==> config.mk <==
export PLATFORM = asap7
export DESIGN_NAME = ramdisk_dev
export DESIGN_NICKNAME = d
export VERILOG_FILES = /design/src/rtl/ramdisk_dev.sv
export SDC_FILE = /design/constraint.sdc
export NUM_CORES = 1
export LEC_CHECK = 0
export ABC_AREA = 1
export BUFFER_PORTS_ARGS = -buffer_cell BUFx2_ASAP7_75t_R
export CAP_MARGIN = 10
export CORE_ASPECT_RATIO = 0.8
export CORE_MARGIN = 1
export CORE_UTILIZATION = 30
export CORNER = WC
export CTS_BUF_LIST = BUFx8_ASAP7_75t_R
export DETAILED_ROUTE_END_ITERATION = 8
export PLACE_DENSITY = 0.47
export SLEW_MARGIN = 20
export SYNTH_ARGS = -nofsm -noshare
export SYNTH_HDL_FRONTEND = slang
export SYNTH_SLANG_ARGS = --single-unit
==> constraint.sdc <==
# times in ps, capacitances in fF
create_clock -name clk -period 1530 [get_ports clk]
set_clock_uncertainty 15 [all_clocks]
set_input_delay 76.5 -clock clk [delete_from_list [all_inputs] [get_ports clk]]
set_output_delay 76.5 -clock clk [all_outputs]
set_load 10 [all_outputs]
==> src/rtl/ramdisk_dev.sv <==
`default_nettype none
// ============================================================================
//  Module   : ramdisk_dev
//  Purpose  : RAM disk storage device. Moves 16-bit words between an on-chip
//             block RAM (256-word blocks selected by lba) and bus memory
//             through a DMA master port.
//  Ports    : clk, reset (sync, active-low)
//             command  : read, write, ba, lba, wc, iba, q22
//             status   : devrdy, cmdrdy, word_st, nxm, crcerr
//             DMA      : dma_req, dma_wr, dma_addr, dma_wdata, dma_rdata,
//                        dma_ack, dma_nxm
//             blockRAM : ram_addr, ram_wdata, ram_we, ram_rdata (1-cycle read)
//  Options  : RAMDISK_ZERO_FILL_EN - zero the unwritten tail of the last
//             block touched by a write.
//  Revision : 1.0 - initial release
// ============================================================================
module ramdisk_dev #(
    parameter int LBA_BITS = 10
) (
    input  logic                  clk,
    input  logic                  reset,
    input  logic                  read,
    input  logic                  write,
    input  logic [21:0]           ba,
    input  logic [31:0]           lba,
    input  logic [15:0]           wc,
    input  logic                  iba,
    input  logic                  q22,
    output logic                  devrdy,
    output logic                  cmdrdy,
    output logic                  word_st,
    output logic                  nxm,
    output logic                  crcerr,
    output logic                  dma_req,
    output logic                  dma_wr,
    output logic [21:0]           dma_addr,
    output logic [15:0]           dma_wdata,
    input  logic [15:0]           dma_rdata,
    input  logic                  dma_ack,
    input  logic                  dma_nxm,
    output logic [LBA_BITS+7:0]   ram_addr,
    output logic [15:0]           ram_wdata,
    output logic                  ram_we,
    input  logic [15:0]           ram_rdata
);

    localparam int AW = LBA_BITS + 8;
    // Sum width: wide enough for base + 16-bit index plus a carry bit.
    localparam int SW = ((AW > 16) ? AW : 16) + 1;

    localparam logic [3:0] S_IDLE    = 4'd0;
    localparam logic [3:0] S_START   = 4'd1;
    localparam logic [3:0] S_RD_RAM  = 4'd2;
    localparam logic [3:0] S_RD_WAIT = 4'd3;
    localparam logic [3:0] S_RD_DMA  = 4'd4;
    localparam logic [3:0] S_WR_DMA  = 4'd5;
    localparam logic [3:0] S_WR_RAM  = 4'd6;
    localparam logic [3:0] S_DONE    = 4'd7;
`ifdef RAMDISK_ZERO_FILL_EN
    localparam logic [3:0] S_ZFILL   = 4'd8;
`endif

    logic [3:0]    r_state;
    logic          r_devrdy;
    logic          r_cmdrdy;
    logic          r_nxm;
    logic          r_armed;
    logic          r_dma_req;
    logic          r_dma_wr;      // also the latched direction: 1 = disk read
    logic [21:0]   r_dma_addr;
    logic [15:0]   r_dma_wdata;
    logic [AW-1:0] r_ram_addr;
    logic [15:0]   r_ram_wdata;
    logic          r_ram_we;
    logic          r_iba;
    logic          r_q22;
    logic [31:0]   r_lba;
    logic [15:0]   r_rem;
    logic [15:0]   r_idx;

    logic [AW-1:0] w_base;
    logic [SW-1:0] w_sum_cur;
    logic [SW-1:0] w_sum_nxt;
    logic          w_carry_nxt;
    logic [15:0]   w_idx_nxt;
    logic [15:0]   w_rem_nxt;
    logic          w_last;
    logic          w_lba_oor;
    logic [21:0]   w_addr_nxt;
    logic          w_accept;

    assign w_base      = {r_lba[LBA_BITS-1:0], 8'h00};
    assign w_sum_cur   = SW'(w_base) + SW'(r_idx);
    assign w_sum_nxt   = SW'(w_base) + SW'(r_idx) + SW'(1);
    // Any bit above the RAM address width means the next word is off the disk.
    assign w_carry_nxt = |w_sum_nxt[SW-1:AW];
    assign w_idx_nxt   = r_idx + 16'd1;
    assign w_rem_nxt   = r_rem - 16'd1;
    assign w_last      = (r_rem == 16'd1);
    assign w_lba_oor   = (r_lba >> LBA_BITS) != 32'd0;
    assign w_accept    = (r_state == S_IDLE) && r_armed && (read || write);

    // 18-bit mode keeps the upper four address bits at zero and wraps at 256 KB.
    always_comb begin
        w_addr_nxt = r_dma_addr;
        if (!r_iba) begin
            if (r_q22) w_addr_nxt = r_dma_addr + 22'd2;
            else       w_addr_nxt = {4'b0000, r_dma_addr[17:0] + 18'd2};
        end
    end

    always_ff @(posedge clk) begin
        if (!reset) begin
            r_state     <= S_IDLE;
            r_devrdy    <= 1'b0;
            r_cmdrdy    <= 1'b0;
            r_nxm       <= 1'b0;
            r_armed     <= 1'b0;
            r_dma_req   <= 1'b0;
            r_dma_wr    <= 1'b0;
            r_dma_addr  <= '0;
            r_dma_wdata <= '0;
            r_ram_addr  <= '0;
            r_ram_wdata <= '0;
            r_ram_we    <= 1'b0;
            r_iba       <= 1'b0;
            r_q22       <= 1'b0;
            r_lba       <= '0;
            r_rem       <= '0;
            r_idx       <= '0;
        end else begin
            r_devrdy <= 1'b1;
            // A command level must be seen low before another is taken.
            if (!read && !write) r_armed <= 1'b1;

            case (r_state)
                S_IDLE: begin
                    r_cmdrdy <= 1'b1;
                    if (w_accept) begin
                        r_cmdrdy   <= 1'b0;
                        r_armed    <= 1'b0;
                        r_nxm      <= 1'b0;
                        r_dma_wr   <= read;
                        r_dma_addr <= q22 ? (ba & 22'h3FFFFE) : (ba & 22'h03FFFE);
                        r_rem      <= wc;
                        r_idx      <= '0;
                        r_iba      <= iba;
                        r_q22      <= q22;
                        r_lba      <= lba;
                        r_state    <= S_START;
                    end
                end
                S_START: begin
                    if (w_lba_oor) begin
                        r_nxm   <= 1'b1;
                        r_state <= S_DONE;
                    end else if (r_rem == 16'd0) begin
                        r_state <= S_DONE;
                    end else if (r_dma_wr) begin
                        r_ram_addr <= w_sum_cur[AW-1:0];
                        r_state    <= S_RD_RAM;
                    end else begin
                        r_dma_req <= 1'b1;
                        r_state   <= S_WR_DMA;
                    end
                end
                S_RD_RAM: r_state <= S_RD_WAIT;
                S_RD_WAIT: begin
                    r_dma_wdata <= ram_rdata;
                    r_dma_req   <= 1'b1;
                    r_state     <= S_RD_DMA;
                end
                S_RD_DMA: begin
                    if (dma_nxm) begin
                        r_dma_req <= 1'b0;
                        r_nxm     <= 1'b1;
                        r_state   <= S_DONE;
                    end else if (dma_ack) begin
                        r_dma_req  <= 1'b0;
                        r_idx      <= w_idx_nxt;
                        r_rem      <= w_rem_nxt;
                        r_dma_addr <= w_addr_nxt;
                        if (w_last) begin
                            r_state <= S_DONE;
                        end else if (w_carry_nxt) begin
                            r_nxm   <= 1'b1;
                            r_state <= S_DONE;
                        end else begin
                            r_ram_addr <= w_sum_nxt[AW-1:0];
                            r_state    <= S_RD_RAM;
                        end
                    end
                end
                S_WR_DMA: begin
                    if (dma_nxm) begin
                        r_dma_req <= 1'b0;
                        r_nxm     <= 1'b1;
                        r_state   <= S_DONE;
                    end else if (dma_ack) begin
                        r_dma_req   <= 1'b0;
                        r_ram_wdata <= dma_rdata;
                        r_ram_addr  <= w_sum_cur[AW-1:0];
                        r_ram_we    <= 1'b1;
                        r_state     <= S_WR_RAM;
                    end
                end
                S_WR_RAM: begin
                    r_ram_we   <= 1'b0;
                    r_idx      <= w_idx_nxt;
                    r_rem      <= w_rem_nxt;
                    r_dma_addr <= w_addr_nxt;
                    if (w_last) begin
`ifdef RAMDISK_ZERO_FILL_EN
                        if (w_idx_nxt[7:0] != 8'h00) begin
                            r_ram_we    <= 1'b1;
                            r_ram_wdata <= 16'h0000;
                            r_ram_addr  <= w_sum_nxt[AW-1:0];
                            r_state     <= S_ZFILL;
                        end else begin
                            r_state <= S_DONE;
                        end
`else
                        r_state <= S_DONE;
`endif
                    end else if (w_carry_nxt) begin
                        r_nxm   <= 1'b1;
                        r_state <= S_DONE;
                    end else begin
                        r_dma_req <= 1'b1;
                        r_state   <= S_WR_DMA;
                    end
                end
`ifdef RAMDISK_ZERO_FILL_EN
                // r_idx is the word being zeroed this cycle; stop at block end.
                S_ZFILL: begin
                    r_idx <= w_idx_nxt;
                    if (w_idx_nxt[7:0] == 8'h00) begin
                        r_ram_we <= 1'b0;
                        r_state  <= S_DONE;
                    end else begin
                        r_ram_addr <= w_sum_nxt[AW-1:0];
                    end
                end
`endif
                S_DONE: begin
                    r_cmdrdy <= 1'b1;
                    r_state  <= S_IDLE;
                end
                default: r_state <= S_IDLE;
            endcase
        end
    end

    // A disk-read word completes on the ack itself, so the strobe is combinational.
    assign word_st   = reset & (((r_state == S_RD_DMA) & dma_ack & ~dma_nxm) |
                                (r_state == S_WR_RAM));
    assign devrdy    = r_devrdy;
    assign cmdrdy    = r_cmdrdy;
    assign nxm       = r_nxm;
    assign crcerr    = 1'b0;
    assign dma_req   = r_dma_req;
    assign dma_wr    = r_dma_wr;
    assign dma_addr  = r_dma_addr;
    assign dma_wdata = r_dma_wdata;
    assign ram_addr  = r_ram_addr;
    assign ram_wdata = r_ram_wdata;
    assign ram_we    = r_ram_we;

endmodule
`default_nettype wire
==> results by group <==
Setup path
  – Critical Path Sink Type: register
  – Capturing element of the worst setup path: dma_addr[1]
  – Worst reg-to-reg setup slack: 687 ps
  – Path type of the worst setup path: reg -> reg
  – Arrival @ worst endpoint: 913 ps
  – Origin of the worst setup path: r_state[0]
  – Capture point of the worst reg-to-reg path: dma_addr[1]
  – R2R Path Start: r_state[0]
  – Worst Reg-to-Reg Cells: 12
  – Largest fanout of any net on the critical path: 21
  – Worst Path Required: 1601 ps
  – Launching element type of the critical path: register

Floorplanning
  – Starting utilization of the core area: 0.304
  – Area inside the core boundary: 426 um2
  – Number of ports placed on the die boundary: 190
  – Overall die area: 520 um2
  – Overall die height: 20.6 um
  – FP Rows: 68
  – Die Width: 25.3 um

STA
  – RSZ-0062 raised after global routing: no
  – Sum of negative setup slack: 0 ps
  – Shortest period the worst path allows: 843 ps
  – Worst slew pin tran: 229 ps
  – Remaining max-slew budget at the tightest pin: 0.285
  – Count of endpoints failing hold in the final timing report: 0
  – Count of pins over their slew limit: 0
  – Final cycle utilization of the critical path: 0.551
  – Timing-limited maximum frequency: 1190 MHz
  – Total setup violations reported at the end of the flow: 0

Drt
  – Vias per inst: 6.61
  – Detailed-routing wirelength on M2: 1.30 mm
  – DRC viols: 0
  – TritonRoute pass-1 iters: 4
  – Vias: 9168
  – Uppermost metal layer occupied by signal nets: M5
  – M3 wire length: 1.26 mm
  – Detailed Route Iter0 Violations: 133
  – Routed len/inst: 2.10 um
  – Antenna viol nets, final: 0
  – Amount of wire on M4 after detailed routing: 212 um
  – Overall routed net length: 2.92 mm

Global route
  – Wire length of the first global-routing pass: 4.58 mm
  – Vias in the first global route: 8924
  – Total congestion overflow after global routing: 0
  – Combined global-route utilization of all metal layers: 0.0690
  – Pin count of the biggest net entering global routing: 64

Logic synthesis
  – Largest area contributor in the netlist: DFFHQNx1
  – Count of unique library cells instantiated by Yosys: 40
  – Post-synthesis sequential area ratio: 0.330
  – Number of instances in the synthesized netlist: 1082
  – Area fraction of the dominant cell type after synthesis: 0.330
  – Synth Register Bits: 147
  – Avg Inst Size Synth: 0.120 um2
  – Synthesized area: 130 um2
  – Area contributors post-synth: DFFHQNx1 33%, OA21x2 8.9%, NAND2x1 7.0%
  – Yosys warnings: 1

Power
  – Static leakage: 1980 nW
  – Worst supply voltage drop on vdd: 0.764 mV
  – PwrDens: 2370 mW/mm2

CTS
  – Depth of the CTS H-tree: 4
  – Clock input transition at the sequential cells of the worst setup and hold paths: 27 ps
  – CTS Buf Count: 17
  – Count of hold buffers inserted by post-cts repair: 32
  – Number of setup buffers added after CTS: 0
  – CTS tree: done
  – Clock Path Buffers: 2
  – CTS sink cnt: 147
  – Clock tree root driver cell: BUFx8
  – Later-pin clock latency in the skew report: 95 ps
  – Post-CTS resize count: 0

Place
  – Number of placed instances, taps included: 1320
  – Count of input and output buffers: 186
  – RePlAce Congestion: 0.541
  – Post-DP HPWL: 2.14 mm

Cells and area
  – Final non-filler cell total: 1388
  – Final #Nets: 1351
  – Area of combinational cells with multiple inputs: 71.5 um2
  – Final Core Density: 0.347
  – Ratio of cells with drive above 1 in the final layout: 0.422
  – Fillcell total: 2122
  – Diodes inserted: 0
  – Area growth from synthesis to layout: 14.0%
  – Reg area: 42.9 um2

Outcome
  – Status: complete, no violations

Min path
  – HP Class: in -> reg

Flow run
  – Maxcap violations: 0
-- logic make-up (layout without fill, tap and decap cells) --
logic type / Yosys count / in the layout / synth area share
AOI/OAI and AO/OA: 344 / 344 / 0.288
other: 1 / 2 / 0.000337
and+or+nand+nor: 285 / 285 / 0.209
xor gates and xnor gates: 42 / 42 / 0.0521
adders and majority gates: 1 / 1 / 0.00157
buffers and inverters: 262 / 431 / 0.118
DFF: 147 / 147 / 0.330
-- final cells by class --
cell class                 instances  share of cell area
timing repair buffer             231               0.118
tap                              136              0.0268
multi-input combinational        672               0.484
clock buffer                      20              0.0237
inverter                         169              0.0510
sequential                       147               0.290
clock inverter                    11             0.00651
tie                                2            0.000592
-- through the flow --
| stage | power, W | setup WS [ps] | hold slack [ps] | instance area, um2 |
|---|---|---|---|---|
| 6_report | 0.000351 | 687 | 10.4 | 148 |
| 5_1_grt | 0.000365 | 643 | 4.26 | 148 |
| 4_1_cts | 0.000353 | 578 | 0.297 | 147 |
| 3_5_place_dp | 0.000278 | 581 | 78.2 | 140 |
| 3_3_place_gp | 0.000279 | 586 | 77.3 | 140 |
| 2_1_floorplan | 0.000263 | 850 | 45.5 | 130 |
-- registers in the layout, indices dropped and copies added (netlist names), 3 cells and up --
signal,flops
r_lba,32
dma_addr,21
ram_addr,18
dma_wdata,16
r_idx,16
r_rem,16
ram_wdata,16
r_state,3
-- layer usage --
metal,vias to the layer above,GRT usage
M2,4895,0.163
M6,0,0
M4,141,0.0309
M1,3798,-
M7,-,0
M3,334,0.121
M5,0,0.0269
-- cell usage in the layout (no fill, tap or decap), types with 3 or more instances in the layout --
cell type	netlist	final
INVx4	0	5
OAI21x1	46	46
NAND2x2	15	15
OR3x1	5	5
OA211x2	46	46
NAND3x1	7	7
XOR2x2	34	34
AND2x2	34	34
AND3x1	35	35
BUFx2	85	225
NOR2x1	60	60
AO22x1	4	4
INVx3	2	4
INVx2	4	7
NOR2x2	7	7
XNOR2x2	6	6
OA21x2	113	113
INVx1	163	161
BUFx10	0	4
AO32x1	3	3
DFFHQNx1	147	147
AO21x1	59	59
AND4x1	11	11
BUFx8	1	20
NAND2x1	104	104
AOI21x1	61	61
AOI211x1	5	5
-- power breakdown --
| part | switching, W | total, W | internal [W] |
|---|---|---|---|
| Sequential | 0.0000103 | 0.000122 | 0.000111 |
| Combinational | 0.0000920 | 0.000155 | 0.0000616 |
| Clock | 0.0000369 | 0.0000743 | 0.0000373 |
| Total | 0.000139 | 0.000351 | 0.000210 |
-- Yosys cell counts (all sizes together) --
cell	count
INV	169
DFFHQN	147
NAND2	119
OA21	113
BUF	93
NOR2	67
AOI21	61
AO21	59
OA211	46
OAI21	46
XOR2	36
AND3	35
AND2	34
AND4	11
NAND3	7
XNOR2	6
AOI211	5
OR3	5
AO22	4
AO32	3
AND5	2
AOI221	2
NOR3	2
OA22	2
OAI22	2
AO221	1
FA	1
OR2	1
OR4	1
OR5	1
TIELO	1
-- worst max-delay path, stage by stage, from the launching register on --
cell and delay (ps):
DFFHQNx1 134, INVx3 45, NOR2x2 84, INVx2 47, AO21x1 72, INVx1 62
AO21x1 39, BUFx2 81, INVx1 28, BUFx2 74, AO21x1 54, AO21x1 35
OA211x2 52
-- worst min path at each step --
stage / start / end / slack [ps] / cells after the start
after floorplan: reset / devrdy / 45 / 0
after global placement: ram_addr[11] / ram_addr[11] / 77 / 3
after detailed placement: ram_addr[17] / ram_addr[17] / 78 / 3
after CTS: write / r_armed / 0.3 / 3
after global routing: wc[4] / r_rem[4] / 4 / 3
final: read / r_armed / 10 / 3
(Power assumes the default switching activity.)
